$ cat src/rtl/mem_stage_pkg.sv
// Shared constants and state encoding for the MEM pipeline stage.
package mem_stage_pkg;

  localparam int unsigned MS_DATA_W  = 19;
  localparam int unsigned MS_ADDR_W  = 12;
  localparam int unsigned MS_RF_AW   = 4;
  localparam int unsigned MS_TIMEOUT = 16;

  typedef enum logic {
    MS_IDLE   = 1'b0,
    MS_ACCESS = 1'b1
  } ms_state_t;

endpackage

$ cat src/rtl/mem_stage_if.sv
// Data-memory request/acknowledge bus between the MEM stage and data memory.
interface mem_stage_if #(
  parameter int unsigned DATA_W = mem_stage_pkg::MS_DATA_W,
  parameter int unsigned ADDR_W = mem_stage_pkg::MS_ADDR_W
);
  logic              dmem_req;
  logic              dmem_we;
  logic [ADDR_W-1:0] dmem_addr;
  logic [DATA_W-1:0] dmem_wdata;
  logic [DATA_W-1:0] dmem_rdata;
  logic              dmem_ack;

  modport master (
    output dmem_req, dmem_we, dmem_addr, dmem_wdata,
    input  dmem_rdata, dmem_ack
  );

  modport slave (
    input  dmem_req, dmem_we, dmem_addr, dmem_wdata,
    output dmem_rdata, dmem_ack
  );
endinterface

$ cat src/rtl/mem_stage.sv
// MEM stage: registers ALU results, performs data-memory loads/stores with
// variable-latency handshake and timeout, emits one writeback record per op.
module mem_stage
  import mem_stage_pkg::*;
#(
  parameter int unsigned DATA_W  = MS_DATA_W,
  parameter int unsigned ADDR_W  = MS_ADDR_W,
  parameter int unsigned RF_AW   = MS_RF_AW,
  parameter int unsigned TIMEOUT = MS_TIMEOUT
) (
  input  logic              clk,
  input  logic              rst,
  input  logic              ex_valid,
  output logic              ex_ready,
  input  logic [DATA_W-1:0] ex_alu_out,
  input  logic [DATA_W-1:0] ex_store_data,
  input  logic [RF_AW-1:0]  ex_rd,
  input  logic              ex_reg_write,
  input  logic              ex_mem_read,
  input  logic              ex_mem_write,
  mem_stage_if.master       dmem,
  output logic              wb_valid,
  output logic              wb_reg_write,
  output logic [RF_AW-1:0]  wb_rd,
  output logic [DATA_W-1:0] wb_data,
  output logic              mem_err
);

  localparam int unsigned CNT_W = $clog2(TIMEOUT);

  ms_state_t         state;
  logic [CNT_W-1:0]  wait_cnt;
  logic [RF_AW-1:0]  pend_rd;
  logic              pend_reg_write;

  assign ex_ready = (state == MS_IDLE);

  always_ff @(posedge clk) begin
    if (rst) begin
      state           <= MS_IDLE;
      wait_cnt        <= '0;
      pend_rd         <= '0;
      pend_reg_write  <= 1'b0;
      dmem.dmem_req   <= 1'b0;
      dmem.dmem_we    <= 1'b0;
      dmem.dmem_addr  <= '0;
      dmem.dmem_wdata <= '0;
      wb_valid        <= 1'b0;
      wb_reg_write    <= 1'b0;
      wb_rd           <= '0;
      wb_data         <= '0;
      mem_err         <= 1'b0;
    end else begin
      wb_valid <= 1'b0;
      case (state)
        MS_IDLE: begin
          if (ex_valid) begin
            if (ex_mem_read || ex_mem_write) begin
              // A read+write combination issues as a store (dmem_we wins).
              dmem.dmem_req   <= 1'b1;
              dmem.dmem_we    <= ex_mem_write;
              dmem.dmem_addr  <= ex_alu_out[ADDR_W-1:0];
              dmem.dmem_wdata <= ex_store_data;
              pend_rd         <= ex_rd;
              pend_reg_write  <= ex_reg_write;
              wait_cnt        <= '0;
              state           <= MS_ACCESS;
            end else begin
              wb_valid     <= 1'b1;
              wb_data      <= ex_alu_out;
              wb_rd        <= ex_rd;
              wb_reg_write <= ex_reg_write;
            end
          end
        end
        MS_ACCESS: begin
          if (dmem.dmem_ack) begin
            dmem.dmem_req <= 1'b0;
            wb_valid      <= 1'b1;
            wb_rd         <= pend_rd;
            if (dmem.dmem_we) begin
              wb_reg_write <= 1'b0;
              wb_data      <= DATA_W'(dmem.dmem_addr);
            end else begin
              wb_reg_write <= pend_reg_write;
              wb_data      <= dmem.dmem_rdata;
            end
            state <= MS_IDLE;
          end else if (wait_cnt == CNT_W'(TIMEOUT - 1)) begin
            // TIMEOUT-th request cycle without ack: abort with a null record.
            dmem.dmem_req <= 1'b0;
            mem_err       <= 1'b1;
            wb_valid      <= 1'b1;
            wb_rd         <= pend_rd;
            wb_reg_write  <= 1'b0;
            wb_data       <= '0;
            state         <= MS_IDLE;
          end else begin
            wait_cnt <= wait_cnt + 1'b1;
          end
        end
        default: state <= MS_IDLE;
      endcase
    end
  end

endmodule

$ cat src/flat_wrapper.sv
// flat-port wrapper written by rule: the top's interface ports become plain ports
module mem_stage_flat import mem_stage_pkg::*;
#(
  parameter int unsigned DATA_W  = MS_DATA_W,
  parameter int unsigned ADDR_W  = MS_ADDR_W,
  parameter int unsigned RF_AW   = MS_RF_AW,
  parameter int unsigned TIMEOUT = MS_TIMEOUT
)
  (clk, rst, ex_valid, ex_ready, ex_alu_out, ex_store_data, ex_rd, ex_reg_write, ex_mem_read, ex_mem_write, wb_valid, wb_reg_write, wb_rd, wb_data, mem_err, dmem_dmem_req, dmem_dmem_we, dmem_dmem_addr, dmem_dmem_wdata, dmem_dmem_rdata, dmem_dmem_ack);
  mem_stage_if #(.DATA_W(DATA_W), .ADDR_W(ADDR_W)) dmem_i ();
  input  logic clk;
  input  logic rst;
  input  logic ex_valid;
  output logic ex_ready;
  input  logic [DATA_W-1:0] ex_alu_out;
  input  logic [DATA_W-1:0] ex_store_data;
  input  logic [RF_AW-1:0] ex_rd;
  input  logic ex_reg_write;
  input  logic ex_mem_read;
  input  logic ex_mem_write;
  output logic wb_valid;
  output logic wb_reg_write;
  output logic [RF_AW-1:0] wb_rd;
  output logic [DATA_W-1:0] wb_data;
  output logic mem_err;
  output wire logic [$bits(dmem_i.dmem_req)-1:0] dmem_dmem_req;
  output wire logic [$bits(dmem_i.dmem_we)-1:0] dmem_dmem_we;
  output wire logic [$bits(dmem_i.dmem_addr)-1:0] dmem_dmem_addr;
  output wire logic [$bits(dmem_i.dmem_wdata)-1:0] dmem_dmem_wdata;
  input wire logic [$bits(dmem_i.dmem_rdata)-1:0] dmem_dmem_rdata;
  input wire logic [$bits(dmem_i.dmem_ack)-1:0] dmem_dmem_ack;
  assign dmem_dmem_req = dmem_i.dmem_req;
  assign dmem_dmem_we = dmem_i.dmem_we;
  assign dmem_dmem_addr = dmem_i.dmem_addr;
  assign dmem_dmem_wdata = dmem_i.dmem_wdata;
  assign dmem_i.dmem_rdata = dmem_dmem_rdata;
  assign dmem_i.dmem_ack = dmem_dmem_ack;
  mem_stage #(.DATA_W(DATA_W), .ADDR_W(ADDR_W), .RF_AW(RF_AW), .TIMEOUT(TIMEOUT)) u_core (.clk(clk), .rst(rst), .ex_valid(ex_valid), .ex_ready(ex_ready), .ex_alu_out(ex_alu_out), .ex_store_data(ex_store_data), .ex_rd(ex_rd), .ex_reg_write(ex_reg_write), .ex_mem_read(ex_mem_read), .ex_mem_write(ex_mem_write), .dmem(dmem_i), .wb_valid(wb_valid), .wb_reg_write(wb_reg_write), .wb_rd(wb_rd), .wb_data(wb_data), .mem_err(mem_err));
endmodule
$ cat config.mk
export PLATFORM = asap7
export DESIGN_NAME = mem_stage_flat
export DESIGN_NICKNAME = d
export VERILOG_FILES = /design/src/rtl/mem_stage_pkg.sv /design/src/rtl/mem_stage_if.sv /design/src/rtl/mem_stage.sv /design/src/flat_wrapper.sv
export SDC_FILE = /design/constraint.sdc
export NUM_CORES = 1
export LEC_CHECK = 0
export ABC_AREA = 1
export ABC_CLOCK_PERIOD_IN_PS = 230
export BUFFER_PORTS_ARGS = -buffer_cell BUFx2_ASAP7_75t_R
export CORE_UTILIZATION = 29
export CORNER = TC
export DETAILED_ROUTE_END_ITERATION = 12
export HOLD_SLACK_MARGIN = 6.0
export MAX_ROUTING_LAYER = M5
export PLACE_DENSITY_LB_ADDON = 0.1
export SETUP_SLACK_MARGIN = 50.0
export SLEW_MARGIN = 20
export SYNTH_ARGS = -nofsm -noshare
export SYNTH_HDL_FRONTEND = slang
export SYNTH_SLANG_ARGS = --single-unit
$ cat constraint.sdc
# times in ps, capacitances in fF
create_clock -name clk -period 230 [get_ports clk]
set_input_delay 46 -clock clk [delete_from_list [all_inputs] [get_ports clk]]
set_output_delay 46 -clock clk [all_outputs]
set_load 1 [all_outputs]
$ cat asap7_excerpts/config.mk
# Some lines of asap7/config.mk
# A value set with ?= is a default, which the design's own settings replace.
export DONT_USE_CELLS          = *x1p*_ASAP7* *xp*_ASAP7*
export DONT_USE_CELLS          += SDF* ICG*
export IO_PLACER_H             ?= M4
export IO_PLACER_V             ?= M5
export MIN_ROUTING_LAYER       ?= M2
export MIN_CLK_ROUTING_LAYER   ?= M4
export MAX_ROUTING_LAYER       ?= M7
$ cat asap7_excerpts/tech.lef
# Some lines of asap7/lef/asap7_tech_1x_201209.lef
LAYER M1
  TYPE ROUTING ;
  DIRECTION VERTICAL ;
  PITCH 0.036 ;
  WIDTH 0.018 ;
END M1
LAYER M2
  TYPE ROUTING ;
  DIRECTION HORIZONTAL ;
  WIDTH 0.018 ;
  PITCH 0.045 0.036 ;
END M2
LAYER M3
  TYPE ROUTING ;
  DIRECTION VERTICAL ;
  PITCH 0.036 ;
  WIDTH 0.018 ;
END M3
LAYER M4
  TYPE ROUTING ;
  DIRECTION HORIZONTAL ;
  PITCH 0.048 ;
  WIDTH 0.024 ;
END M4
LAYER M5
  TYPE ROUTING ;
  DIRECTION VERTICAL ;
  PITCH 0.048 ;
  WIDTH 0.024 ;
END M5
LAYER M6
  TYPE ROUTING ;
  DIRECTION HORIZONTAL ;
  PITCH 0.064 ;
  WIDTH 0.032 ;
END M6
LAYER M7
  TYPE ROUTING ;
  DIRECTION VERTICAL ;
  PITCH 0.064 ;
  WIDTH 0.032 ;
  TYPE ROUTING ;
  DIRECTION VERTICAL ;
END M7
# Some lines of asap7/lef/asap7sc7p5t_28_R_1x_220121a.lef
SITE asap7sc7p5t
  CLASS CORE ;
  SIZE 0.054 BY 0.270 ;
END asap7sc7p5t
$ cat asap7_excerpts/setRC.tcl
# Some lines of asap7/setRC.tcl
# Resistance in kohm and capacitance in fF, per um of wire. Final timing uses extracted values instead.
set_layer_rc -layer M2 -resistance 4.62311E-02 -capacitance 1.84542E-01
set_layer_rc -layer M3 -resistance 3.63251E-02 -capacitance 1.53955E-01
set_layer_rc -layer M4 -resistance 2.03083E-02 -capacitance 1.89434E-01
set_layer_rc -layer M5 -resistance 1.93005E-02 -capacitance 1.71593E-01
set_layer_rc -layer M6 -resistance 1.18619E-02 -capacitance 1.76146E-01
set_layer_rc -layer M7 -resistance 1.25311E-02 -capacitance 1.47030E-01
set_wire_rc -signal -resistance 3.23151E-02 -capacitance 1.73323E-01
set_wire_rc -clock -resistance 5.13971E-02 -capacitance 1.44549E-01
$ cat asap7_excerpts/cells.lib
/* An excerpt, not the whole library; the values are those that the flow read. It holds, for a
   selection of cell families, the type with the most total area after synthesis of run 1. Some
   cells of the worst setup path after synthesis of run 1 are included. Delay tables are given for
   some arcs of that path, cut to the rows and columns near its slews and loads. All files have the
   units and conditions of the first. Other cells, attributes and tables are omitted. */
/* asap7/lib/NLDM/asap7sc7p5t_AO_RVT_TT_nldm_211120.lib.gz */
library (asap7sc7p5t_AO_RVT_TT_nldm_211120) {
  delay_model : table_lookup;
  capacitive_load_unit (1,ff);
  leakage_power_unit : "1pW";
  time_unit : "1ps";
  voltage_unit : "1V";
  input_threshold_pct_fall : 50;
  input_threshold_pct_rise : 50;
  nom_temperature : 25;
  nom_voltage : 0.7;
  output_threshold_pct_fall : 50;
  output_threshold_pct_rise : 50;
  slew_lower_threshold_pct_fall : 10;
  slew_lower_threshold_pct_rise : 10;
  slew_upper_threshold_pct_fall : 90;
  slew_upper_threshold_pct_rise : 90;
  operating_conditions (PVT_0P7V_25C) {
    process : 1;
    temperature : 25;
    voltage : 0.7;
  }
  lu_table_template (delay_template_7x7_x1) {
    variable_1 : input_net_transition;
    variable_2 : total_output_net_capacitance;
  }
  cell (AOI21x1_ASAP7_75t_R) {
    area : 0.11664;
    leakage_power () {
      value : 126.959;
    }
    pin (Y) {
      direction : output;
      function : "(!A1 * !B) + (!A2 * !B)";
      max_capacitance : 23.04;
      timing () {
        related_pin : "A2";
        timing_sense : negative_unate;
        timing_type : combinational;
        cell_rise (delay_template_7x7_x1) {
          index_1 ("10, 20");
          index_2 ("1.44, 2.88");
          values ( \
            "14.4887, 20.0967", \
            "17.1697, 22.8172" \
          );
        }
      }
    }
    pin (A1) {
      direction : input;
      capacitance : 1.11252;
    }
    pin (A2) {
      direction : input;
      capacitance : 0.963289;
    }
    pin (B) {
      direction : input;
      capacitance : 1.13437;
    }
  }
}
/* asap7/lib/NLDM/asap7sc7p5t_INVBUF_RVT_TT_nldm_220122.lib.gz */
library (asap7sc7p5t_INVBUF_RVT_TT_nldm_211120) {
  lu_table_template (delay_template_7x7_x1) {
    variable_1 : input_net_transition;
    variable_2 : total_output_net_capacitance;
  }
  cell (INVx1_ASAP7_75t_R) {
    area : 0.04374;
    pin (Y) {
      direction : output;
      function : "!A";
      max_capacitance : 46.08;
      timing () {
        related_pin : "A";
        timing_sense : negative_unate;
        timing_type : combinational;
        cell_fall (delay_template_7x7_x1) {
          index_1 ("20, 40");
          index_2 ("1.44, 2.88");
          values ( \
            "13.3743, 18.4017", \
            "17.8226, 24.5832" \
          );
        }
      }
    }
    pin (A) {
      direction : input;
      capacitance : 0.619928;
    }
  }
}
/* asap7/lib/NLDM/asap7sc7p5t_OA_RVT_TT_nldm_211120.lib.gz */
library (asap7sc7p5t_OA_RVT_TT_nldm_211120) {
  cell (OA21x2_ASAP7_75t_R) {
    area : 0.10206;
    leakage_power () {
      value : 177.822;
    }
    pin (Y) {
      direction : output;
      function : "(A1 * B) + (A2 * B)";
      max_capacitance : 92.16;
    }
    pin (A1) {
      direction : input;
      capacitance : 0.554684;
    }
    pin (A2) {
      direction : input;
      capacitance : 0.584891;
    }
    pin (B) {
      direction : input;
      capacitance : 0.572654;
    }
  }
}
/* asap7/lib/NLDM/asap7sc7p5t_SEQ_RVT_TT_nldm_220123.lib */
library (asap7sc7p5t_SEQ_RVT_TT_nldm_220123) {
  cell (DFFHQNx1_ASAP7_75t_R) {
    area : 0.2916;
    leakage_power () {
      value : 229.737;
    }
    pin (QN) {
      direction : output;
      function : "IQN";
      max_capacitance : 46.08;
    }
    pin (CLK) {
      direction : input;
      capacitance : 0.474736;
    }
    pin (D) {
      direction : input;
      capacitance : 0.558822;
    }
    ff (IQN,IQNN) {
      clocked_on : "CLK";
      next_state : "!D";
    }
  }
}
/* asap7/lib/NLDM/asap7sc7p5t_SIMPLE_RVT_TT_nldm_211120.lib.gz */
library (asap7sc7p5t_SIMPLE_RVT_TT_nldm_211120) {
  lu_table_template (delay_template_7x7_x1) {
    variable_1 : input_net_transition;
    variable_2 : total_output_net_capacitance;
  }
  cell (AND3x1_ASAP7_75t_R) {
    area : 0.08748;
    pin (Y) {
      direction : output;
      function : "(A * B * C)";
      max_capacitance : 46.08;
      timing () {
        related_pin : "A";
        timing_sense : positive_unate;
        timing_type : combinational;
        cell_rise (delay_template_7x7_x1) {
          index_1 ("10, 20, 40, 80");
          index_2 ("0.72, 1.44, 2.88");
          values ( \
            "23.199, 27.0287, 33.423", \
            "26.0651, 29.7847, 36.242", \
            "30.938, 34.7693, 41.3084", \
            "37.527, 41.366, 47.9587" \
          );
        }
      }
    }
    pin (A) {
      direction : input;
      capacitance : 0.589755;
    }
    pin (B) {
      direction : input;
      capacitance : 0.553015;
    }
    pin (C) {
      direction : input;
      capacitance : 0.55229;
    }
  }
  cell (NAND2x1_ASAP7_75t_R) {
    area : 0.08748;
    leakage_power () {
      value : 91.2355;
    }
    pin (Y) {
      direction : output;
      function : "(!A) + (!B)";
      max_capacitance : 46.08;
    }
    pin (A) {
      direction : input;
      capacitance : 0.990183;
    }
    pin (B) {
      direction : input;
      capacitance : 0.990331;
    }
  }
  cell (NOR2x1_ASAP7_75t_R) {
    area : 0.08748;
    leakage_power () {
      value : 82.0628;
    }
    pin (Y) {
      direction : output;
      function : "(!A * !B)";
      max_capacitance : 46.08;
    }
    pin (A) {
      direction : input;
      capacitance : 1.00136;
    }
    pin (B) {
      direction : input;
      capacitance : 1.01718;
    }
  }
  cell (NOR2x2_ASAP7_75t_R) {
    area : 0.1458;
    pin (Y) {
      direction : output;
      function : "(!A * !B)";
      max_capacitance : 92.16;
      timing () {
        related_pin : "A";
        timing_sense : negative_unate;
        timing_type : combinational;
        cell_fall (delay_template_7x7_x1) {
          index_1 ("40, 80, 160");
          index_2 ("2.88, 5.76");
          values ( \
            "21.9103, 27.9938", \
            "29.2631, 37.7358", \
            "39.7277, 51.1371" \
          );
        }
      }
    }
    pin (A) {
      direction : input;
      capacitance : 1.93079;
    }
    pin (B) {
      direction : input;
      capacitance : 2.05083;
    }
  }
}
After elaboration in Yosys (flattened, before gate mapping)
Index checks and enable logic that the tools add are counted. Widths: inputs -> output; s select.

Register bits after elaboration: 69. Latch bits: 0. Memory bits (writable): 0. Memory bits (read-only): 0. Input port bits: 68. Output and inout port bits: 60. Word-level logic and storage cells: 65. Memories: 0.

Add/sub/neg operators: 1. $mul: 0. Div/mod/pow operators: 0. Magnitude comparators: 0. Eq/ne operators: 7. Shift-type cells: 0. Muxes and demuxes: 36. Bitwise operators: 2. Reduce and logical (&&, ||, !) cells: 6.

Operators by type and width (number): $mux 19 (5); $pmux 19 s2 (1); $mux 4 (8); $mux 1 (16); $pmux 4 s2 (2); $reduce_and 3->1 (4); $ne 2x2->1 const B (4); $pmux 1 s2 (4); $add 4x1->4 const B (1); $eq 4x4->1 const B (1); $reduce_and 4->1 (1); $ne 3x3->1 const B (1); $ne 2x1->1 const B (1); $not 1->1 (2); $logic_or 1x1->1 (1).

Longest topological paths before layout
Gate-level depths: netlist of run 1.

Depth after elaboration: 4. Gate-level depth with buffers: 9. Gate-level depth less buffers: 6.

Worst setup path after synthesis of run 1
No wires, ideal clock.

Path kind: reg2reg. Start: reg u_core.wait_cnt[0]. End: reg, netlist name u_core.dmem.dmem_req. Arrival: 209.8 ps. Required time: 209.6 ps. Slack: -0.2 ps. Stages on the path, launching flop included: 7. Buffers on the path: 1. Clock period less this slack: 230.2 ps. Cell sequence: DFFHQNx1 NOR2x2 NAND2x1 INVx1 AOI21x1 BUFx3 AND3x1.

Cells in the longest elaborated chain, start to end: 3.

RTL lines: start, declared (line mem_stage.sv:32) `logic [CNT_W-1:0] wait_cnt;`; start signal, assigned (line mem_stage.sv:99) `wait_cnt <= wait_cnt + 1'b1;`; $eq 4x4->1 (line mem_stage.sv:89) `end else if (wait_cnt == CNT_W'(TIMEOUT - 1)) begin`; $ne 3x3->1 (no line); $reduce_and 3->1 (no line).

Every way passes these cells. A chain may end at the register's enable or synchronous reset.

Final worst setup path of run 1
Start: reg u_core.state. End: reg u_core.wb_rd[3].

Cells in the longest elaborated chain, start to end: 3.

RTL lines: start, declared (line mem_stage.sv:31) `ms_state_t state;`; start signal, assigned (line mem_stage.sv:40) `state <= MS_IDLE;`; start signal, assigned (line mem_stage.sv:67) `state <= MS_ACCESS;`; start signal, assigned (line mem_stage.sv:88) `state <= MS_IDLE;`; $not 1->1 (no line); $ne 2x2->1 (no line); $reduce_and 3->1 (no line); end signal, assigned (line mem_stage.sv:71) `wb_rd <= ex_rd;`; end signal, assigned (line mem_stage.sv:80) `wb_rd <= pend_rd;`; end signal, assigned (line mem_stage.sv:94) `wb_rd <= pend_rd;`; end, declared (line mem_stage.sv:24) `output logic [RF_AW-1:0] wb_rd,`.

Several ways; a longest one is shown, not always the timed one.

The excerpt's cells in the synthesized netlist of run 1
Cells by type: DFFHQNx1 (number 69, area of all instances 20.120 um2); OA21x2 (number 73, area of all instances 7.450 um2); NAND2x1 (number 53, area of all instances 4.636 um2); NOR2x1 (number 42, area of all instances 3.674 um2); AOI21x1 (number 31, area of all instances 3.616 um2); INVx1 (number 73, area of all instances 3.193 um2); NOR2x2 (number 2, area of all instances 0.292 um2); AND3x1 (number 2, area of all instances 0.175 um2); other types (10) (number 93, area of all instances 9.375 um2); all cells (number 438, area of all instances 52.532 um2).

Worst setup path after synthesis of run 1, arc by arc
No wires, ideal clock.

Path kind: reg2reg. Clock arrival at the launching flip-flop: 0.0 ps.

Arc by arc: DFFHQNx1 (pins CLK->QN, transitions rise->rise, input slew 0.0 ps, fanout 4, load capacitance 4.03 fF, arc delay 63.3 ps, arrival at the output 63.3 ps); NOR2x2 (pins A->Y, transitions rise->fall, input slew 46.6 ps, fanout 6, load capacitance 4.74 fF, arc delay 27.3 ps, arrival at the output 90.6 ps); NAND2x1 (pins A->Y, transitions fall->rise, input slew 29.2 ps, fanout 2, load capacitance 1.58 fF, arc delay 22.4 ps, arrival at the output 113.0 ps); INVx1 (pins A->Y, transitions rise->fall, input slew 24.8 ps, fanout 2, load capacitance 1.51 fF, arc delay 14.7 ps, arrival at the output 127.7 ps); AOI21x1 (pins A2->Y, transitions fall->rise, input slew 16.1 ps, fanout 3, load capacitance 2.22 fF, arc delay 19.2 ps, arrival at the output 146.8 ps); BUFx3 (pins A->Y, transitions rise->rise, input slew 32.0 ps, fanout 10, load capacitance 9.26 fF, arc delay 35.0 ps, arrival at the output 181.8 ps); AND3x1 (pins A->Y, transitions rise->rise, input slew 31.4 ps, fanout 1, load capacitance 0.56 fF, arc delay 28.0 ps, arrival at the output 209.8 ps).

Arrival: 209.8 ps. Required time: 209.6 ps. Slack: -0.2 ps.

==> qor.log, run 1 <==
[worst_setup_path] path type of the worst setup path register to register
[worst_hold_path] type of the tightest min-delay check input pin to register
[power_and_ir_drop] sequential group share of total power 39.3%
[cts] TritonCTS clock tree built
[timing] final hold slack 17.9 ps
[global_routing] overall routing resource usage 9.51%
[status] run status complete, no violations
[die] area of the die 239 um^2
[worst_setup_path] required time of the critical path 281 ps
[worst_setup_path] delay of the slowest cell on the worst path 74 ps
[die] std cell rows 49
[timing] final number of setup-violating endpoints 0
[cts] Root Driver BUFx4_ASAP7_75t_R
[drt] detailed-route vias per instance 5.50
[timing] slew at the pin with the worst max-slew slack 60.3 ps
[drt] Detailed Routing Iterations Pass 1 3
[synthesis] number of warnings reported in the yosys synthesis log 1
[power_and_ir_drop] Sw Pwr 0.290 mW
[power_and_ir_drop] maximum ir drop on the vdd rail 4.31 mV
[synthesis] Post-synth ARST share 0%
[synthesis] FF+latch count, synth 69
[timing] worst path setup slack after routing 0.602 ps
[timing] hold violation count in the final report 0
[timing] portion of the clock cycle consumed by the worst path in the final layout 99.7%
[synthesis] synth unique cells 18
[worst_setup_path] crit path buf inv count 2
[worst_setup_path] cell with the biggest individual delay on the critical path DFFHQNx2_ASAP7_75t_R
[timing] FMAX 4360 MHz
[finish] post-layout net count 764
[drt] Remaining DRCs 0
[drt] remaining antenna violation count after routing 0
[synthesis] area leader, netlist DFFHQNx1_ASAP7_75t_R
[global_routing] number of global-route vias before repair 4439
[drt] detailed-route via count 4397
[timing] pins over their slew limit 0
[place] cell area reported after detailed placement 65.6 um^2
[timing] final clock skew 3.88 ps
[synthesis] net count after synthesis 506
[synthesis] post-synthesis cell area 52.5 um^2
[die] effective utilization at floorplan 29.6%
[worst_setup_path] cell repeated most along the worst path NAND2x2_ASAP7_75t_R
[place] Placer Congestion 0.569
[finish] Design Area, Final 81.4 um^2
[timing] clock period minus final worst setup slack 229 ps
[power_and_ir_drop] internal power 0.734 mW
[worst_setup_path] critical path peak fanout 7
[power_and_ir_drop] clock network fraction of total power 29.5%
[timing] worst relative slew slack 81.2%
[power_and_ir_drop] Logic pwr share 31.2%
[worst_setup_path] arrival time at the worst endpoint 280 ps
[finish] synth-to-layout area growth 54.9%
[power_and_ir_drop] switching part of the total power 28.3%
[cts] buffers from clock root to sink, at most 2
[global_routing] maximum number of pins on one net before global-route repair 33
[place] DPL Wire Length 952 um
[power_and_ir_drop] Pleak 84.5 nW
[worst_setup_path] sort of element at the end of the critical path register
[global_routing] global route total overflow 0
[drt] average wire per cell in the routed design 1.75 um
[power_and_ir_drop] power per cell area 12600 nW/um^2
[worst_setup_path] startpoint kind of the worst setup timing path register
[synthesis] Synth top cells by count INVx1_ASAP7_75t_R (73), OA21x2_ASAP7_75t_R (73), DFFHQNx1_ASAP7_75t_R (69), NAND2x1_ASAP7_75t_R (53), OAI21x1_ASAP7_75t_R (46)
[synthesis] number of instances in the synthesized netlist 438
[drt] initial drt markers 12
[drt] aggregate routed wire length 1.40 mm
[cts] CTS H-Tree Depth 3
[cts] Num Clock Sinks 69
[worst_setup_path] cell class contributing the biggest share of worst-path delay flip-flops
[cts] TritonCTS Buffers 9
[timing] RSZ-0062 raised after global routing yes
[die] Placeable Area 177 um^2
[synthesis] Area contributors post-synth DFFHQNx1_ASAP7_75t_R (38%), OA21x2_ASAP7_75t_R (14%), OAI21x1_ASAP7_75t_R (10%), NAND2x1_ASAP7_75t_R (8.8%), NOR2x1_ASAP7_75t_R (7.0%)
[die] height of the die 15.5 um
[finish] layout cell share with drive strength beyond 1 56.3%
[synthesis] share of synthesized area occupied by flip-flops and latches 38.3%
[finish] antenna diode count 0
[global_routing] wire length of the first global-routing pass 2.20 mm
[worst_setup_path] critical-path cell list NAND2x2, INVx2, NAND2x2, OAI21x1, BUFx6f, AND2x4, NOR2x1
[cts] worst-skew pair later-pin latency 64 ps
[die] die width 15.5 um
[worst_setup_path] flop-to-flop setup slack 0.6 ps
[place] dpl ws -3.77 ps
[die] Ports 128
[place] count of buffers from port buffering 127
[flow_run] number of violations of the max-capacitance limit 0
[synthesis] Mean Syn Cell Area 0.120 um^2
[synthesis] most used flip-flop cell after synthesis DFFHQNx1_ASAP7_75t_R
[synthesis] share of the synthesized area in the top cell type 38.3%
[cts] clock input transition at the sequential cells of the worst setup and hold paths 24 ps
==> flip-flops by register name, summed over array words and instances, names as in the netlist <==
name / cells
u_core.pend_rd: 4
u_core.mem_err: 1
u_core.pend_reg_write: 1
u_core.dmem.dmem_addr: 12
u_core.dmem.dmem_we: 1
u_core.wb_rd: 4
u_core.dmem.dmem_wdata: 19
u_core.wb_valid: 1
u_core.wb_data: 19
u_core.wb_reg_write: 1
u_core.wait_cnt: 4
u_core.state: 1
u_core.dmem.dmem_req: 1
==> placed cells by master, fill, tap and decap left out, types with 9 or more instances in the layout <==
cell type / synthesis / final
NOR2x1_ASAP7_75t_R: 42 / 39
BUFx6f_ASAP7_75t_R: 3 / 23
NAND2x1_ASAP7_75t_R: 53 / 51
INVx2_ASAP7_75t_R: 4 / 11
AOI21x1_ASAP7_75t_R: 31 / 31
BUFx3_ASAP7_75t_R: 5 / 137
OA21x2_ASAP7_75t_R: 73 / 73
OAI21x1_ASAP7_75t_R: 46 / 46
INVx1_ASAP7_75t_R: 73 / 64
BUFx4_ASAP7_75t_R: 0 / 9
BUFx2_ASAP7_75t_R: 20 / 103
DFFHQNx1_ASAP7_75t_R: 69 / 68
==> tightest hold or removal path, delay by kind of cell <==
family	cells	cell delay, ps
buf+inv	2	23
simple gates	1	10
compound gates	2	17
==> cell families (layout without fill, tap and decap cells) <==
logic type	Yosys count	count (layout)	synth area share [%]
AOI/OAI and AO/OA	153	153	31.8
buffers and inverters	105	368	11.0
DFF	69	69	38.3
and+or+nand+nor	111	111	19.0
==> cell type report <==
cell class | instances | area (um^2)
Timing Repair Buffer | 274 | 25.3
Tap cell | 98 | 2.86
Timing Repair inverter | 1 | 0.0729
Sequential cell | 69 | 20.1
Inverter | 77 | 3.62
Fill cell | 989 | 95.8
Multi-Input combinational cell | 264 | 27.2
Clock inverter | 3 | 0.248
Clock buffer | 13 | 1.88
==> final timing paths <==
kind                  startpoint                 end  cells past startpoint
max reg2reg         u_core.state     u_core.wb_rd[3]                      7
min          dmem_dmem_rdata[12]  u_core.wb_data[12]                      5
max                 u_core.state     u_core.wb_rd[3]                      7
min reg2reg    u_core.pend_rd[0]   u_core.pend_rd[0]                      2
==> power by group through the flow <==
stage          Combinational [mW]  Clock (mW)  Sequential [mW]
6_report                    0.319       0.303            0.402
5_1_grt                     0.336       0.321            0.404
4_1_cts                     0.305       0.308            0.402
3_5_place_dp                0.231           0            0.417
3_3_place_gp                0.230           0            0.417
2_1_floorplan               0.164           0            0.416
==> per-layer routing <==
layer  vias up  track usage (%)  wire length, um
M6           0                -                0
M4          77             2.90               98
M2        2240             15.0              563
M3         194             14.4              660
M5           0             3.37               80
M7           -                -                0
M1        1886                -                -
==> metrics by stage <==
stage | utilization (%) | total power [mW] | cells | setup TNS (ps)
4_1_cts | 44.5 | 1.02 | 776 | 0
3_3_place_gp | 37.0 | 0.647 | 658 | -5.93
5_1_grt | 45.9 | 1.06 | 799 | -136
6_report | 45.9 | 1.02 | 799 | 0
3_5_place_dp | 37.0 | 0.648 | 658 | -10.6
2_1_floorplan | - | 0.580 | 438 | 0
==> what timing repair did <==
action,4_1_cts,5_1_grt
gates cloned,10,1
hold endpoints to repair,36,0
setup buffers,56,22
endpoints found under the setup margin,129,129
pin swaps,50,14
hold buffers,36,0
resized for setup,106,8
Note: power is estimated with default switching activity, not from simulation.
==> run 2: changes to the inputs <==
--- a/config.mk
+++ b/config.mk
@@ -8,9 +8,10 @@
 export ABC_AREA = 1
 export ABC_CLOCK_PERIOD_IN_PS = 230
 export BUFFER_PORTS_ARGS = -buffer_cell BUFx2_ASAP7_75t_R
-export CORE_UTILIZATION = 29
+export CORE_UTILIZATION = 48
 export CORNER = TC
 export DETAILED_ROUTE_END_ITERATION = 12
+export GPL_TIMING_DRIVEN = 0
 export HOLD_SLACK_MARGIN = 6.0
 export MAX_ROUTING_LAYER = M5
 export PLACE_DENSITY_LB_ADDON = 0.1
==> run 2 against run 1 <==
The run now ends with setup timing unresolved. Cell count down 1.0%. Combinational power about the same. Total power down 8.7%. Wire length down 5.7%. Maximum frequency down 1.2%.
==> qor.log, run 2 (synthesized netlist as in run 1, its figures left out) <==
[flow_run] number of violations of the max-capacitance limit 0 [unchanged]
[timing] FMAX 4310 MHz [was 4360 MHz]
[die] height of the die 12.5 um [was 15.5 um]
[cts] clock input transition at the sequential cells of the worst setup and hold paths 34 ps [was 24 ps]
[finish] synth-to-layout area growth 53.3% [was 54.9%]
[timing] hold violation count in the final report 0 [unchanged]
[cts] buffers from clock root to sink, at most 2 [unchanged]
[power_and_ir_drop] Sw Pwr 0.275 mW [was 0.290 mW]
[finish] commonest cells after routing, fill and taps aside BUFx3_ASAP7_75t_R (147), BUFx2_ASAP7_75t_R (124), OA21x2_ASAP7_75t_R (73) [was BUFx3_ASAP7_75t_R (137), BUFx2_ASAP7_75t_R (103), OA21x2_ASAP7_75t_R (73)]
[power_and_ir_drop] maximum ir drop on the vdd rail 4.85 mV [was 4.31 mV]
[worst_setup_path] required time of the critical path 292 ps [was 281 ps]
[global_routing] maximum number of pins on one net before global-route repair 11 [was 33]
[cts] worst-skew pair later-pin latency 65 ps [was 64 ps]
[finish] post-layout net count 778 [was 764]
[die] Placeable Area 107 um^2 [was 177 um^2]
[timing] final clock skew 5.97 ps [was 3.88 ps]
[worst_hold_path] type of the tightest min-delay check input pin to register [unchanged]
[timing] portion of the clock cycle consumed by the worst path in the final layout 101% [was 99.7%]
[timing] Total Negative Setup Slacks -7.74 ps [was 0 ps]
[timing] worst path setup slack after routing -2.27 ps [was 0.602 ps]
[cts] TritonCTS Buffers 9 [unchanged]
[timing] slew at the pin with the worst max-slew slack 71.2 ps [was 60.3 ps]
[global_routing] number of global-route vias before repair 4547 [was 4439]
[drt] aggregate routed wire length 1.32 mm [was 1.40 mm]
[cts] TritonCTS clock tree built [unchanged]
[drt] detailed-route vias per instance 5.94 [was 5.50]
[worst_setup_path] sort of element at the end of the critical path register [unchanged]
[worst_setup_path] cell class contributing the biggest share of worst-path delay buffers and inverters [was flip-flops]
[power_and_ir_drop] internal power 0.660 mW [was 0.734 mW]
[timing] pins over their slew limit 0 [unchanged]
[global_routing] global route total overflow 0 [unchanged]
[timing] worst relative slew slack 77.7% [was 81.2%]
[global_routing] wire length of the first global-routing pass 2.07 mm [was 2.20 mm]
[drt] Detailed Routing Iterations Pass 1 2 [was 3]
[timing] final hold slack 11.4 ps [was 17.9 ps]
[timing] clock period minus final worst setup slack 232 ps [was 229 ps]
[worst_setup_path] startpoint kind of the worst setup timing path register [unchanged]
[status] run status complete, but fails checks [was complete, no violations]
[die] effective utilization at floorplan 49.1% [was 29.6%]
[drt] Remaining DRCs 0 [unchanged]
[drt] detailed-route via count 4697 [was 4397]
[worst_setup_path] path type of the worst setup path register to register [unchanged]
[die] die width 12.5 um [was 15.5 um]
[power_and_ir_drop] Pleak 84.1 nW [was 84.5 nW]
[die] area of the die 155 um^2 [was 239 um^2]
[drt] average wire per cell in the routed design 1.67 um [was 1.75 um]
[worst_setup_path] crit path buf inv count 4 [was 2]
[die] Ports 128 [unchanged]
[place] cell area reported after detailed placement 65.0 um^2 [was 65.6 um^2]
[finish] layout cell share with drive strength beyond 1 56.4% [was 56.3%]
[status] violated checks setup timing
[finish] Final Util 75.3% [was 45.9%]
[timing] RSZ-0062 raised after global routing yes [unchanged]
[cts] CTS H-Tree Depth 3 [unchanged]
[worst_setup_path] cell with the biggest individual delay on the critical path DFFHQNx1_ASAP7_75t_R [was DFFHQNx2_ASAP7_75t_R]
[cts] Root Driver BUFx2_ASAP7_75t_R [was BUFx4_ASAP7_75t_R]
[worst_setup_path] critical path peak fanout 10 [was 7]
[worst_setup_path] critical-path cell list BUFx6f, NAND2x2, INVx2, NAND2x2, OAI21x1, BUFx6f, BUFx12f, OAI21x1, NOR2x1 [was NAND2x2, INVx2, NAND2x2, OAI21x1, BUFx6f, AND2x4, NOR2x1]
[power_and_ir_drop] Logic pwr share 34.3% [was 31.2%]
[place] count of buffers from port buffering 126 [was 127]
[power_and_ir_drop] clock network fraction of total power 22.8% [was 29.5%]
[die] std cell rows 38 [was 49]
[finish] number of fill cells 555 [was 989]
[worst_setup_path] delay of the slowest cell on the worst path 62 ps [was 74 ps]
[drt] remaining antenna violation count after routing 0 [unchanged]
[finish] antenna diode count 0 [unchanged]
[place] Placer Congestion 0.619 [was 0.569]
[drt] initial drt markers 35 [was 12]
[cts] Num Clock Sinks 69 [unchanged]
[finish] biggest regs u_core.dmem.dmem_wdata (19), u_core.wb_data (19), u_core.dmem.dmem_addr (12) [unchanged]
[place] DPL Wire Length 904 um [was 952 um]
[power_and_ir_drop] sum of internal, switching and leakage power 0.935 mW [was 1.02 mW]
[worst_setup_path] arrival time at the worst endpoint 294 ps [was 280 ps]
[timing] final number of setup-violating endpoints 9 [was 0]
[finish] Design Area, Final 80.5 um^2 [was 81.4 um^2]
[global_routing] overall routing resource usage 13.8% [was 9.51%]
[finish] most common cell after layout, fill and taps aside BUFx3_ASAP7_75t_R [unchanged]
[power_and_ir_drop] power per cell area 11600 nW/um^2 [was 12600 nW/um^2]
[power_and_ir_drop] sequential group share of total power 42.9% [was 39.3%]
[power_and_ir_drop] switching part of the total power 29.4% [was 28.3%]
==> run 2: cell types whose count changed in the layout (fill, tap and decap cells not counted), moves of 2 or more <==
cell                previous run  this run
BUFx6f_ASAP7_75t_R            23        21
INVx2_ASAP7_75t_R             11         9
BUFx3_ASAP7_75t_R            137       147
INVx1_ASAP7_75t_R             64        67
INVx3_ASAP7_75t_R              4         0
INVx5_ASAP7_75t_R              2         0
BUFx4_ASAP7_75t_R              9         1
BUFx2_ASAP7_75t_R            103       124
BUFx10_ASAP7_75t_R             4         1
==> run 2: area by class of cell <==
class / count / area, um^2 / share of cell area (%)
timing repair buffer: 261 / 22.1 / 27.5
multi-input combinational: 264 / 27.1 / 33.6
sequential: 69 / 20.1 / 25.0
tap: 76 / 2.22 / 2.75
inverter: 77 / 3.54 / 4.40
buffer: 28 / 4.04 / 5.02
clock buffer: 16 / 1.39 / 1.72
==> run 2: worst reg2reg max path, delay by kind of cell (launching register included) <==
kind	cells	stage delay [ps]
compound gates	2	36
buf+inv	4	89
flops	1	62
simple gates	3	43
==> run 2: worst paths after layout <==
| path | from | end | slack [ps] | cells past startpoint |
|---|---|---|---|---|
| max | u_core.state | u_core.wb_data[4] | -2 | 9 |
| min reg2reg | u_core.pend_rd[1] | u_core.pend_rd[1] | 67 | 2 |
| max reg2reg | u_core.state | u_core.wb_data[4] | -2 | 9 |
| min | ex_alu_out[17] | u_core.wb_data[17] | 11 | 5 |
==> run 2: metal layers <==
| layer | vias up | GRT usage (%) | wire length [um] | part of all wire, % |
|---|---|---|---|---|
| M1 | 1914 | - | - | - |
| M4 | 79 | 3.85 | 126 | 9.5 |
| M3 | 275 | 22.1 | 647 | 49 |
| M5 | 0 | 4.20 | 68 | 5.1 |
| M7 | - | - | 0 | 0 |
| M6 | 0 | - | 0 | 0 |
| M2 | 2429 | 21.6 | 480 | 36 |
==> run 2: repair_timing <==
| action | CTS | global route |
|---|---|---|
| gates cloned | 6 | 0 |
| hold buffers | 37 | 0 |
| setup buffers | 60 | 32 |
| endpoints found under the setup margin | 129 | 129 |
| resized for setup | 99 | 5 |
| endpoints found under the hold margin | 38 | 0 |
| pin swaps | 27 | 13 |
==> run 2: through the flow <==
step / instances / setup slack [ps]
after floorplan: 438 / 7.21
after global placement: 640 / -9.64
after detailed placement: 640 / -10.7
after CTS: 759 / 0.0159
after global routing: 791 / -11.9
final: 791 / -2.27
==> run 2: power groups by stage <==
| stage | logic (mW) | registers, mW | clock network, mW |
|---|---|---|---|
| 3_3_place_gp | 0.228 | 0.417 | 0 |
| 6_report | 0.321 | 0.401 | 0.213 |
| 2_1_floorplan | 0.164 | 0.416 | 0 |
| 4_1_cts | 0.301 | 0.401 | 0.211 |
| 5_1_grt | 0.335 | 0.402 | 0.227 |
| 3_5_place_dp | 0.230 | 0.417 | 0 |
==> run 3: changes to the inputs <==
--- a/config.mk
+++ b/config.mk
@@ -8,6 +8,7 @@
 export ABC_AREA = 1
 export ABC_CLOCK_PERIOD_IN_PS = 230
 export BUFFER_PORTS_ARGS = -buffer_cell BUFx2_ASAP7_75t_R
+export CORE_ASPECT_RATIO = 1.5
 export CORE_UTILIZATION = 48
 export CORNER = TC
 export DETAILED_ROUTE_END_ITERATION = 12
@@ -15,7 +16,9 @@
 export HOLD_SLACK_MARGIN = 6.0
 export MAX_ROUTING_LAYER = M5
 export PLACE_DENSITY_LB_ADDON = 0.1
+export RECOVER_POWER = 100
 export SETUP_SLACK_MARGIN = 50.0
+export SKIP_LAST_GASP = 1
 export SLEW_MARGIN = 20
 export SYNTH_ARGS = -nofsm -noshare
 export SYNTH_HDL_FRONTEND = slang
==> run 3 against run 2 <==
The run still ends with setup timing unresolved. Flip-flop and latch count is the same. Die area grew 0.55%. Via count shrank 4.4%. Largest power group unchanged.
==> qor.log, run 3 (synthesized netlist as in run 1, its figures left out) <==
[timing] portion of the clock cycle consumed by the worst path in the final layout 100% [was 101%]
[place] placed insts 658 [was 640]
[timing] worst path setup slack after routing -0.628 ps [was -2.27 ps]
[cts] worst-skew pair later-pin latency 62 ps [was 65 ps]
[finish] synth-to-layout area growth 51.9% [was 53.3%]
[timing] slew at the pin with the worst max-slew slack 71.6 ps [was 71.2 ps]
[cts] buffers from clock root to sink, at most 2 [unchanged]
[global_routing] maximum number of pins on one net before global-route repair 12 [was 11]
[cts] Num Clock Sinks 69 [unchanged]
[drt] Detailed Routing Iterations Pass 1 4 [was 2]
[timing] clock period minus final worst setup slack 231 ps [was 232 ps]
[status] violated checks setup timing [unchanged]
[die] height of the die 14.8 um [was 12.5 um]
[global_routing] wire length of the first global-routing pass 1.94 mm [was 2.07 mm]
[place] count of buffers from port buffering 126 [unchanged]
[cts] TritonCTS clock tree built [unchanged]
[worst_setup_path] required time of the critical path 287 ps [was 292 ps]
[drt] remaining antenna violation count after routing 0 [unchanged]
[finish] antenna diode count 0 [unchanged]
[worst_setup_path] critical path peak fanout 10 [unchanged]
[finish] Register Area 20.1 um^2 [unchanged]
[die] die width 10.5 um [was 12.5 um]
[finish] Final Util 74.2% [was 75.3%]
[timing] final clock skew 3.55 ps [was 5.97 ps]
[cts] TritonCTS Buffers 9 [unchanged]
[timing] hold violation count in the final report 0 [unchanged]
[cts] clock input transition at the sequential cells of the worst setup and hold paths 22 ps [was 34 ps]
[finish] non-filler instance count after layout 801 [was 791]
[worst_hold_path] worst hold path cell count 2 [was 5]
[cts] Root Driver BUFx4_ASAP7_75t_R [was BUFx2_ASAP7_75t_R]
[timing] FMAX 4340 MHz [was 4310 MHz]
[global_routing] number of global-route vias before repair 4332 [was 4547]
[place] DPL Wire Length 901 um [was 904 um]
[die] Placeable Area 108 um^2 [was 107 um^2]
[global_routing] overall routing resource usage 12.8% [was 13.8%]
[power_and_ir_drop] Pleak 81.4 nW [was 84.1 nW]
[worst_setup_path] depth of the worst register-to-register path 9 [unchanged]
[drt] aggregate routed wire length 1.26 mm [was 1.32 mm]
[worst_setup_path] startpoint kind of the worst setup timing path register [unchanged]
[timing] worst relative slew slack 77.6% [was 77.7%]
[cts] CTS H-Tree Depth 3 [unchanged]
[timing] pins over their slew limit 0 [unchanged]
[flow_run] number of violations of the max-capacitance limit 0 [unchanged]
[drt] detailed-route via count 4489 [was 4697]
[timing] final number of setup-violating endpoints 4 [was 9]
[die] std cell rows 47 [was 38]
[worst_hold_path] type of the tightest min-delay check input pin to register [unchanged]
[finish] commonest cells after routing, fill and taps aside BUFx3_ASAP7_75t_R (150), BUFx2_ASAP7_75t_R (109), OA21x2_ASAP7_75t_R (73) [was BUFx3_ASAP7_75t_R (147), BUFx2_ASAP7_75t_R (124), OA21x2_ASAP7_75t_R (73)]
[timing] RSZ-0062 raised after global routing yes [unchanged]
[finish] most common cell after layout, fill and taps aside BUFx3_ASAP7_75t_R [unchanged]
[finish] number of fill cells 614 [was 555]
[global_routing] global route total overflow 0 [unchanged]
[place] Placer Congestion 0.590 [was 0.619]
[finish] layout cell share with drive strength beyond 1 55.7% [was 56.4%]
[finish] post-layout net count 770 [was 778]
[die] Ports 128 [unchanged]
[die] effective utilization at floorplan 48.8% [was 49.1%]
[drt] average wire per cell in the routed design 1.58 um [was 1.67 um]
[drt] Remaining DRCs 0 [unchanged]
[drt] initial drt markers 54 [was 35]
[worst_setup_path] sort of element at the end of the critical path register [unchanged]
[power_and_ir_drop] power per cell area 12400 nW/um^2 [was 11600 nW/um^2]
[drt] detailed-route vias per instance 5.60 [was 5.94]
[finish] biggest regs u_core.dmem.dmem_wdata (19), u_core.wb_data (19), u_core.dmem.dmem_addr (12) [unchanged]
[status] run status complete, but fails checks [unchanged]
[power_and_ir_drop] maximum ir drop on the vdd rail 3.52 mV [was 4.85 mV]
[die] area of the die 156 um^2 [was 155 um^2]
[worst_setup_path] arrival time at the worst endpoint 288 ps [was 294 ps]
[finish] multi-input gate area in the final layout 27.1 um^2 [unchanged]
[worst_setup_path] path type of the worst setup path register to register [unchanged]
[timing] final hold slack 8.01 ps [was 11.4 ps]
[power_and_ir_drop] sum of internal, switching and leakage power 0.987 mW [was 0.935 mW]
run 3: cell types whose count changed in the layout (fill, tap and decap cells not counted), moves of 2 or more:
cell                 change
BUFx10_ASAP7_75t_R       +2
BUFx12f_ASAP7_75t_R      -5
BUFx2_ASAP7_75t_R       -15
BUFx3_ASAP7_75t_R        +3
BUFx4_ASAP7_75t_R        +8
BUFx6f_ASAP7_75t_R       -3
INVx3_ASAP7_75t_R        +2
run 3: critical path, stage by stage (launching register included):
cell	delay (ps)
DFFHQNx1_ASAP7_75t_R	61
BUFx6f_ASAP7_75t_R	27
NAND2x2_ASAP7_75t_R	15
INVx2_ASAP7_75t_R	11
NAND2x2_ASAP7_75t_R	14
OAI21x1_ASAP7_75t_R	21
BUFx6f_ASAP7_75t_R	27
BUFx12f_ASAP7_75t_R	21
OAI21x1_ASAP7_75t_R	13
NOR2x1_ASAP7_75t_R	13
run 3: metrics by stage:
| step | setup slack, ps | instance area [um^2] | setup TNS [ps] |
|---|---|---|---|
| after floorplan | 7.21 | 53.6 | 0 |
| after global placement | -8.71 | 65.5 | -142 |
| after detailed placement | -11.4 | 65.5 | -215 |
| after CTS | 1.45 | 75.7 | 0 |
| after global routing | -8.13 | 79.8 | -131 |
| final | -0.628 | 79.8 | -1.09 |
run 3: path summary, 6_finish.rpt:
path | from | to | slack (ps)
worst max-delay path | u_core.state | u_core.wb_data[17] | -0.6
worst max register to register | u_core.state | u_core.wb_data[17] | -0.6
worst min register to register | u_core.pend_rd[1] | u_core.pend_rd[1] | 67
worst min-delay path | ex_reg_write | u_core.pend_reg_write | 8
run 3: power by group:
part	internal [mW]	total, mW	switching [mW]
registers	0.391	0.402	0.0111
clock network	0.150	0.275	0.125
logic	0.174	0.310	0.137
total	0.714	0.987	0.273
run 3: cell type report:
cell class | count | area share [%]
buffer | 28 | 4.27
clock buffer | 15 | 2.36
clock inverter | 1 | 0.0913
inverter | 77 | 4.42
multi-input combinational | 264 | 33.9
sequential | 69 | 25.2
tap | 94 | 3.43
timing repair buffer | 252 | 26.2
timing repair inverter | 1 | 0.0913
run 3: per-layer routing:
layer	GRT usage, %	wire [um]	vias up	share of wire, %
M7	-	0	-	0
M6	-	0	0	0
M5	4.56	73	0	5.8
M4	3.30	96	77	7.6
M3	21.2	662	211	52
M2	18.6	431	2303	34
M1	-	-	1898	-
run 3: timing repair:
| action | CTS | global route |
|---|---|---|
| pin swaps | 4 | 2 |
| gates resized for setup | 81 | 8 |
| setup buffers | 55 | 34 |
| cloned | 6 | 1 |
| hold buffers | 19 | 12 |
| endpoints found under the hold margin | 19 | 12 |
| setup endpoints to repair | 129 | 129 |
